`src/rtl/event_counter_pkg.sv`:
```
// event_counter_pkg: shared width default, count type and max-value helper for event_counter.
package event_counter_pkg;
    localparam int DEFAULT_WIDTH = 16;
    typedef logic [DEFAULT_WIDTH-1:0] count_t;
    function automatic logic [31:0] max_count(input int w);
        return (w >= 32) ? 32'hFFFF_FFFF : (32'd1 << w) - 32'd1;
    endfunction
endpackage

```
`src/rtl/event_counter.sv`:
```
// event_counter: registered event total with overflow pulse, or sticky saturation flag
// when EVENT_COUNTER_SATURATE_EN is defined.
module event_counter
    import event_counter_pkg::*;
#(
    parameter int WIDTH = DEFAULT_WIDTH
) (
    input  logic             clk,
    input  logic             rst,
    input  logic             en,
    output logic [WIDTH-1:0] count,
    output logic             wrap
);
    localparam logic [WIDTH-1:0] MAX = WIDTH'(max_count(WIDTH));
    // Initialisers give the zero power-up state, since rst may be tied low.
    logic [WIDTH-1:0] count_q = '0;
    logic             wrap_q  = 1'b0;
    logic [WIDTH-1:0] count_d;
    logic             wrap_d;
    logic             at_max;
    always_comb begin
        at_max = count_q == MAX;
`ifdef EVENT_COUNTER_SATURATE_EN
        count_d = rst ? '0 : (!en || at_max) ? count_q : count_q + WIDTH'(1);
        wrap_d  = !rst && (wrap_q || (en && at_max));
`else
        count_d = rst ? '0 : !en ? count_q : at_max ? '0 : count_q + WIDTH'(1);
        wrap_d  = !rst && en && at_max;
`endif
    end
    always_ff @(posedge clk) begin
        count_q <= count_d;
        wrap_q  <= wrap_d;
    end
    assign count = count_q;
    assign wrap  = wrap_q;
`ifndef SYNTHESIS
`ifdef EVENT_COUNTER_SATURATE_EN
    always_ff @(posedge clk) begin
        if (wrap_q) assert (count_q == MAX) else $error("saturation flag set below max");
    end
`endif
`endif
endmodule

```
`config.mk`:
```
export PLATFORM = ihp-sg13g2
export DESIGN_NAME = event_counter
export DESIGN_NICKNAME = d
export VERILOG_FILES = /design/src/rtl/event_counter_pkg.sv /design/src/rtl/event_counter.sv
export SDC_FILE = /design/constraint.sdc
export NUM_CORES = 1
export LEC_CHECK = 0
export ABC_AREA = 1
export ABC_CLOCK_PERIOD_IN_PS = 1600
export BUFFER_PORTS_ARGS = -buffer_cell sg13g2_buf_2
export CAP_MARGIN = 40
export CORE_AREA = 35 35 98 101
export DETAILED_ROUTE_END_ITERATION = 16
export DIE_AREA = 0 0 133 136
export HOLD_SLACK_MARGIN = 0.08
export PLACE_DENSITY = 0.58
export SETUP_SLACK_MARGIN = 0.05
export SLEW_MARGIN = 20
export SYNTH_ARGS = -nofsm -noshare
export SYNTH_HDL_FRONTEND = slang
export SYNTH_SLANG_ARGS = --single-unit
```
`constraint.sdc`:
```
create_clock -name clk -period 1.6 [get_ports clk]
set_input_delay 0.16 -clock clk [delete_from_list [all_inputs] [get_ports clk]]
set_output_delay 0.16 -clock clk [all_outputs]
set_load 0.02 [all_outputs]
```
`ihp-sg13g2_excerpts/config.mk`:
```
# From ihp-sg13g2/config.mk (excerpt)
# A value set with ?= is a default, which the design's own settings replace.
export DONT_USE_CELLS += \
sg13g2_lgcp_1 \
sg13g2_sighold \
sg13g2_slgcp_1 \
sg13g2_dfrbp_2
export IO_PLACER_V ?= Metal2
export IO_PLACER_H ?= Metal3
export CORE_MARGIN ?= 17.5
export PLACE_DENSITY ?= 0.65
export MIN_ROUTING_LAYER    ?= Metal2
export MAX_ROUTING_LAYER    ?= Metal5
```
`ihp-sg13g2_excerpts/tech.lef`:
```
# From ihp-sg13g2/lef/sg13g2_tech.lef (excerpt)
LAYER Metal1
  TYPE ROUTING ;
  DIRECTION HORIZONTAL ;
  PITCH 0.42 ;
  WIDTH 0.16 ;
END Metal1
LAYER Metal2
  TYPE ROUTING ;
  DIRECTION VERTICAL ;
  PITCH 0.48 ;
  WIDTH 0.20 ;
END Metal2
LAYER Metal3
  TYPE ROUTING ;
  DIRECTION HORIZONTAL ;
  PITCH 0.42 ;
  WIDTH 0.20 ;
END Metal3
LAYER Metal4
  TYPE ROUTING ;
  DIRECTION VERTICAL ;
  PITCH 0.48 ;
  WIDTH 0.20 ;
END Metal4
LAYER Metal5
  TYPE ROUTING ;
  DIRECTION HORIZONTAL ;
  PITCH 0.42 ;
  WIDTH 0.20 ;
END Metal5
# From ihp-sg13g2/lef/sg13g2_stdcell.lef (excerpt)
SITE CoreSite
  CLASS CORE ;
  SIZE 0.48 BY 3.78 ;
END CoreSite
```
`ihp-sg13g2_excerpts/setRC.tcl`:
```
# From ihp-sg13g2/setRC.tcl (excerpt)
# Resistance in kohm and capacitance in pF, per um of wire. Final timing uses extracted values instead.
set_layer_rc -layer Metal2 -resistance 2.53519E-03 -capacitance 1.69121E-04
set_layer_rc -layer Metal3 -resistance 1.54329E-03 -capacitance 1.82832E-04
set_layer_rc -layer Metal4 -resistance 6.31424E-04 -capacitance 1.66454E-04
set_layer_rc -layer Metal5 -resistance 6.84051E-04 -capacitance 8.57431E-05
set_wire_rc -signal -resistance 2.07259E-03 -capacitance 1.73072E-04
set_wire_rc -clock -resistance 2.48603E-03 -capacitance 1.44812E-04
```
`ihp-sg13g2_excerpts/cells.lib`:
```
/* Excerpt of the cell library that the flow read, with its values unchanged. It holds, for a
   selection of cell families, the type with the most instances after synthesis. It also covers part
   of the worst setup path after synthesis. Some of that path's arcs have their delay table, with
   only the index points near the path's slews and loads. Other cells, attributes and tables are
   omitted. */
/* ihp-sg13g2/lib/sg13g2_stdcell_typ_1p20V_25C.lib */
library (sg13g2_stdcell_typ_1p20V_25C) {
  delay_model : table_lookup;
  capacitive_load_unit (1,pf);
  leakage_power_unit : "1pW";
  time_unit : "1ns";
  voltage_unit : "1V";
  input_threshold_pct_fall : 50;
  input_threshold_pct_rise : 50;
  nom_temperature : 25;
  nom_voltage : 1.2;
  output_threshold_pct_fall : 50;
  output_threshold_pct_rise : 50;
  slew_lower_threshold_pct_fall : 20;
  slew_lower_threshold_pct_rise : 20;
  slew_upper_threshold_pct_fall : 80;
  slew_upper_threshold_pct_rise : 80;
  operating_conditions (sg13g2_stdcell_typ_1p20V_25C) {
    process : 1;
    temperature : 25;
    voltage : 1.2;
  }
  lu_table_template (TIMING_DELAY_7x7ds1) {
    variable_1 : input_net_transition;
    variable_2 : total_output_net_capacitance;
  }
  cell (sg13g2_dfrbpq_1) {
    area : 48.9888;
    cell_leakage_power : 510.516;
    pin (Q) {
      direction : "output";
      function : "IQ";
      timing () {
        related_pin : "CLK";
        timing_sense : non_unate;
        timing_type : rising_edge;
        cell_rise (TIMING_DELAY_7x7ds1) {
          index_1 ("0.0186, 0.0966");
          index_2 ("0.0234, 0.039");
          values ( \
            "0.221556, 0.264872", \
            "0.259702, 0.303134" \
          );
        }
      }
    }
    pin (CLK) {
      direction : "input";
      capacitance : 0.00276968;
    }
    pin (D) {
      direction : "input";
      capacitance : 0.00141962;
    }
    pin (RESET_B) {
      direction : "input";
      capacitance : 0.00508666;
    }
    ff (IQ,IQN) {
      clear : "RESET_B'";
      clocked_on : "CLK";
      next_state : "D";
    }
  }
  cell (sg13g2_inv_1) {
    area : 5.4432;
    cell_leakage_power : 63.0032;
    pin (Y) {
      direction : "output";
      function : "!(A)";
    }
    pin (A) {
      direction : "input";
      capacitance : 0.00286745;
    }
  }
  cell (sg13g2_nand2_1) {
    area : 7.2576;
    cell_leakage_power : 81.2456;
    pin (Y) {
      direction : "output";
      function : "!(A*B)";
    }
    pin (A) {
      direction : "input";
      capacitance : 0.00288593;
    }
    pin (B) {
      direction : "input";
      capacitance : 0.00297812;
    }
  }
  cell (sg13g2_nand4_1) {
    area : 10.8864;
    pin (Y) {
      direction : "output";
      function : "!(A*B*C*D)";
      timing () {
        related_pin : "A";
        timing_sense : negative_unate;
        timing_type : combinational;
        cell_fall (TIMING_DELAY_7x7ds1) {
          index_1 ("0.0186, 0.0966, 0.174");
          index_2 ("0.001, 0.0234");
          values ( \
            "0.0571422, 0.23621", \
            "0.0832838, 0.269501", \
            "0.101703, 0.302745" \
          );
        }
      }
    }
    pin (A) {
      direction : "input";
      capacitance : 0.00287103;
    }
    pin (B) {
      direction : "input";
      capacitance : 0.00301034;
    }
    pin (C) {
      direction : "input";
      capacitance : 0.00302907;
    }
    pin (D) {
      direction : "input";
      capacitance : 0.00299934;
    }
  }
  cell (sg13g2_nor2_1) {
    area : 7.2576;
    cell_leakage_power : 82.9235;
    pin (Y) {
      direction : "output";
      function : "!(A+B)";
    }
    pin (A) {
      direction : "input";
      capacitance : 0.00304068;
    }
    pin (B) {
      direction : "input";
      capacitance : 0.00291906;
    }
  }
  cell (sg13g2_nor2b_2) {
    area : 12.7008;
    pin (Y) {
      direction : "output";
      function : "!(A+!B_N)";
      timing () {
        related_pin : "A";
        timing_sense : negative_unate;
        timing_type : combinational;
        cell_rise (TIMING_DELAY_7x7ds1) {
          index_1 ("0.0186, 0.0966");
          index_2 ("0.001, 0.0468, 0.078");
          values ( \
            "0.0307219, 0.166918, 0.257092", \
            "0.0513053, 0.202243, 0.292557" \
          );
        }
      }
      timing () {
        related_pin : "B_N";
        timing_sense : positive_unate;
        timing_type : combinational;
        cell_rise (TIMING_DELAY_7x7ds1) {
          index_1 ("0.0186, 0.0966");
          index_2 ("0.001, 0.0468");
          values ( \
            "0.0785573, 0.213982", \
            "0.116584, 0.252127" \
          );
        }
      }
    }
    pin (A) {
      direction : "input";
      capacitance : 0.00567165;
    }
    pin (B_N) {
      direction : "input";
      capacitance : 0.00268047;
    }
  }
  cell (sg13g2_nor3_2) {
    area : 16.3296;
    pin (Y) {
      direction : "output";
      function : "!(A+B+C)";
      timing () {
        related_pin : "C";
        timing_sense : negative_unate;
        timing_type : combinational;
        cell_rise (TIMING_DELAY_7x7ds1) {
          index_1 ("0.0966, 0.174, 0.3294");
          index_2 ("0.001, 0.0468");
          values ( \
            "0.0695274, 0.282839", \
            "0.0837911, 0.313448", \
            "0.103388, 0.372808" \
          );
        }
      }
    }
    pin (A) {
      direction : "input";
      capacitance : 0.00575969;
    }
    pin (B) {
      direction : "input";
      capacitance : 0.0057518;
    }
    pin (C) {
      direction : "input";
      capacitance : 0.00557185;
    }
  }
}
```
The excerpt's cells in the synthesized netlist
Instances and area: nor2_1 (count 19, total area 137.9 µm²); dfrbpq_1 (count 17, total area 832.8 µm²); inv_1 (count 14, total area 76.2 µm²); nand2_1 (count 8, total area 58.1 µm²); nand4_1 (count 3, total area 32.7 µm²); nor3_2 (count 2, total area 32.7 µm²); nor2b_2 (count 2, total area 25.4 µm²); other types (8) (count 20, total area 185.1 µm²); total (count 85, total area 1380.8 µm²).

Worst setup path after synthesis, arc by arc
Ideal clock, no wire load.

Kind: register -> register. Clock arrival at the launching flip-flop: 0.0000 ns.

Arc by arc: dfrbpq_1 (timing arc CLK to Q, transitions rise to rise, slew at the input 0.0000 ns, load capacitance 0.0290 pF, arc delay 0.2278 ns); nand2_2 (timing arc B to Y, transitions rise to fall, slew at the input 0.1253 ns, load capacitance 0.0083 pF, arc delay 0.0814 ns); nor2b_2 (timing arc A to Y, transitions fall to rise, slew at the input 0.0483 ns, load capacitance 0.0148 pF, arc delay 0.0812 ns); nand4_1 (timing arc A to Y, transitions rise to fall, slew at the input 0.0823 ns, load capacitance 0.0111 pF, arc delay 0.1616 ns); nor3_2 (timing arc C to Y, transitions fall to rise, slew at the input 0.1636 ns, load capacitance 0.0118 pF, arc delay 0.1357 ns); nand4_1 (timing arc A to Y, transitions rise to fall, slew at the input 0.1286 ns, load capacitance 0.0111 pF, arc delay 0.1773 ns); nor3_2 (timing arc C to Y, transitions fall to rise, slew at the input 0.1669 ns, load capacitance 0.0149 pF, arc delay 0.1518 ns); nand3_1 (timing arc A to Y, transitions rise to fall, slew at the input 0.1464 ns, load capacitance 0.0084 pF, arc delay 0.1324 ns); nand2b_2 (timing arc B to Y, transitions fall to rise, slew at the input 0.1109 ns, load capacitance 0.0027 pF, arc delay 0.0439 ns); nor2b_2 (timing arc B_N to Y, transitions rise to rise, slew at the input 0.0340 ns, load capacitance 0.0014 pF, arc delay 0.0872 ns).

Arrival: 1.2804 ns. Required time: 1.4809 ns. Slack: 0.2005 ns.

==> flow_summary.yaml <==
run_status:
  outcome: "finished, final reports clean"
critical_path:
  worstPathArrival_ps: 1440
  crit_path_start_kind: "flop"
  worstPathRequired_ps: 1670
  max_stage_delay_ps: 220
  rrSetupSlack_ps: 230
  worstSetupEndpoint: "count[15]$_SDFFE_PP0P_"
  r2r_end: "count[15]$_SDFFE_PP0P_"
  reg2regPathDepth: 9
  critPathCaptureType: "flop"
  cp_slowest_cell: "dfrbpq_1"
  startpoint: "count[2]$_SDFFE_PP0P_"
  r2r-start: "count[2]$_SDFFE_PP0P_"
  crit_type: "flop to flop"
  path_max_fanout: 5
  path_cells: "nand2_1 -> inv_1 -> nand4_1 -> nor3_2 -> nand4_1 -> nor3_2 -> nand3_1 -> nand2b_2 -> nor2b_2"
floorplanning:
  die_h_um: 136
  die_area_um2: 18100
  boundaryPins: 20
  core_area_um2: 3800
  taps: 0
  die_x_um: 133
  start_util_pct: 36.3
  fp-row-count: 16
clock_tree:
  clock-sinks: 17
  cts_resized: 0
  clockBufferDepth: 2
  hold_buffers: 0
  clock_latency_ps: 180
  cts_tree: "built"
  htree_levels: 2
  cts-buffers-inserted: 5
  root_buffer: "buf_2"
  post-cts-setup-buffers: 0
  clk_pin_slew_ps: 60
detailed_routing:
  routed_via_density: 4.67
  wl_metal3_um: 1150
  wl_metal4_um: 37
  wl_metal2_um: 1370
  first_pass_iters: 4
  antenna_left: 0
  drt_iter0_markers: 25
  wl_per_cell_um: 19.4
  vias: 617
  wirelength_um: 2560
  drcViolationCount: 0
sta:
  setup_viol: 0
  layout_min_cycle_time_ps: 1370
  drv_fanout: 0
  holdWs_ps: 143
  drv_slew: 0
  fin_crit_sh_pct: 85.8
  slew_headroom_pct: 92.7
  finalWorstSetupSlack_ps: 227
  finClkSkew_ps: 0.808
  rsz0062_at_grt: "no"
  worst_slew_pin_slew_ps: 184
  tns_ps: 0
  fmax_mhz: 728
  hold_violations: 0
hold_path:
  hold_path_class: "input pin to flop"
  worstHoldStart: "rst"
layout:
  nNetsFinal: 134
  final_util_pct: 46.3
  final_cell_area_um2: 1760
  num-fill-cells: 250
  drive_gt1_share_pct: 22.7
  syn2layout_area_growth_pct: 27.5
  num_antenna_cells: 0
synthesis:
  ys_top_cells_by_area: "dfrbpq_1 60%, nor2_1 10%, nor3_1 8.5%"
  syn_area_per_cell_um2: 16.2
  yosys_warnings: 1
  yosys-top-cells-count: "19 x nor2_1, 17 x dfrbpq_1, 14 x inv_1, 13 x nor3_1, 8 x nand2_1"
  netlist_instances: 85
  ys_seq_elements: 17
  synthMostInstantiatedCell: "nor2_1"
  yosysUniqueCellTypes: 15
  synth_top_area_share_pct: 60.3
  ys_seq_area_share_pct: 60.3
  synth-main-ff-cell: "dfrbpq_1"
  syn_area_um2: 1380
  synth.largest_area_cell: "dfrbpq_1"
global_routing:
  grt_antenna_before_repair: 0
  grt_max_degree: 7
  first_global_vias: 657
  grt_use_total_pct: 2.09
  grt_remaining_overflow: 0
  grt_pass1_wl_um: 3920
placement:
  placed_area_um2: 1700
  dpl.hpwl_um: 2110
  gp_congestion: 0.494
  dp_slack_ps: 228
  portBuffers: 19
pwr:
  irDropWorstVdd_mv: 2.73
  leakagePower_nw: 130
  power_density_nw_per_um2: 435
run:
  cap_violations: 0
layer usage:
metal | vias to the layer above | track usage [%] | part of all wire [%]
Metal1 | 355 | - | -
Metal2 | 254 | 5.05 | 53
Metal3 | 8 | 3.48 | 45
Metal4 | 0 | 0 | 1.4
Metal5 | - | 0 | 0
flip-flops by register name (all words and copies together) (netlist names):
signal / flops
count: 16
wrap: 1
critical path: cells and delay by family (launching register included):
kind	cells	cell delay [ps]
buf+inv	1	50
flops	1	220
simple gates	8	1000
report_power, final:
part / internal, W / switching [W]
Combinational: 0.00000732 / 0.0000151
Clock: 0.0000677 / 0.0000975
Sequential: 0.000576 / 0.00000198
how the worst min path moves through the flow:
stage | endpoint | cells after the start
detailed placement | count[1]$_SDFFE_PP0P_ | 2
floorplan | count[3]$_SDFFE_PP0P_ | 1
CTS | count[0]$_SDFFE_PP0P_ | 2
global placement | wrap$_DFF_P_ | 2
global route | count[2]$_SDFFE_PP0P_ | 2
finish | count[0]$_SDFFE_PP0P_ | 2
logic make-up after synthesis:
kind of cell,after synthesis,share of synthesized area [%]
and+or+nand+nor,51,32.5
other,1,0.526
DFF,17,60.3
buffers and inverters,15,6.04
AOI/OAI and AO/OA,1,0.657
area by class of cell:
class                           instances  area, um2  share of cell area (%)
Sequential cell                        17        833                    47.3
Multi-Input combinational cell         52        457                    26.0
Timing Repair Buffer                   24        209                    11.9
Tie cell                               17        123                    7.01
Inverter                               14       76.2                    4.33
Clock buffer                            5       45.4                    2.58
Clock inverter                          3       16.3                   0.928
metrics by stage:
stage	power [W]	instances
3_3_place_gp	0.000609	124
5_1_grt	0.000791	132
3_5_place_dp	0.000609	124
4_1_cts	0.000773	132
2_1_floorplan	0.000600	101
6_report	0.000765	132
placed cells by master (no fill, tap or decap):
cell,Yosys,layout
nor3_2,2,2
nor3_1,13,13
nor2_1,19,19
dfrbpq_1,17,17
nand2b_2,1,1
and2_1,1,1
buf_1,1,5
nor2b_2,2,2
o21ai_1,1,1
inv_1,14,17
nand2_2,1,1
nand4_1,3,3
tiehi,1,17
buf_2,0,24
nand3_1,1,1
nand2_1,8,8
(Power assumes the default switching activity.)
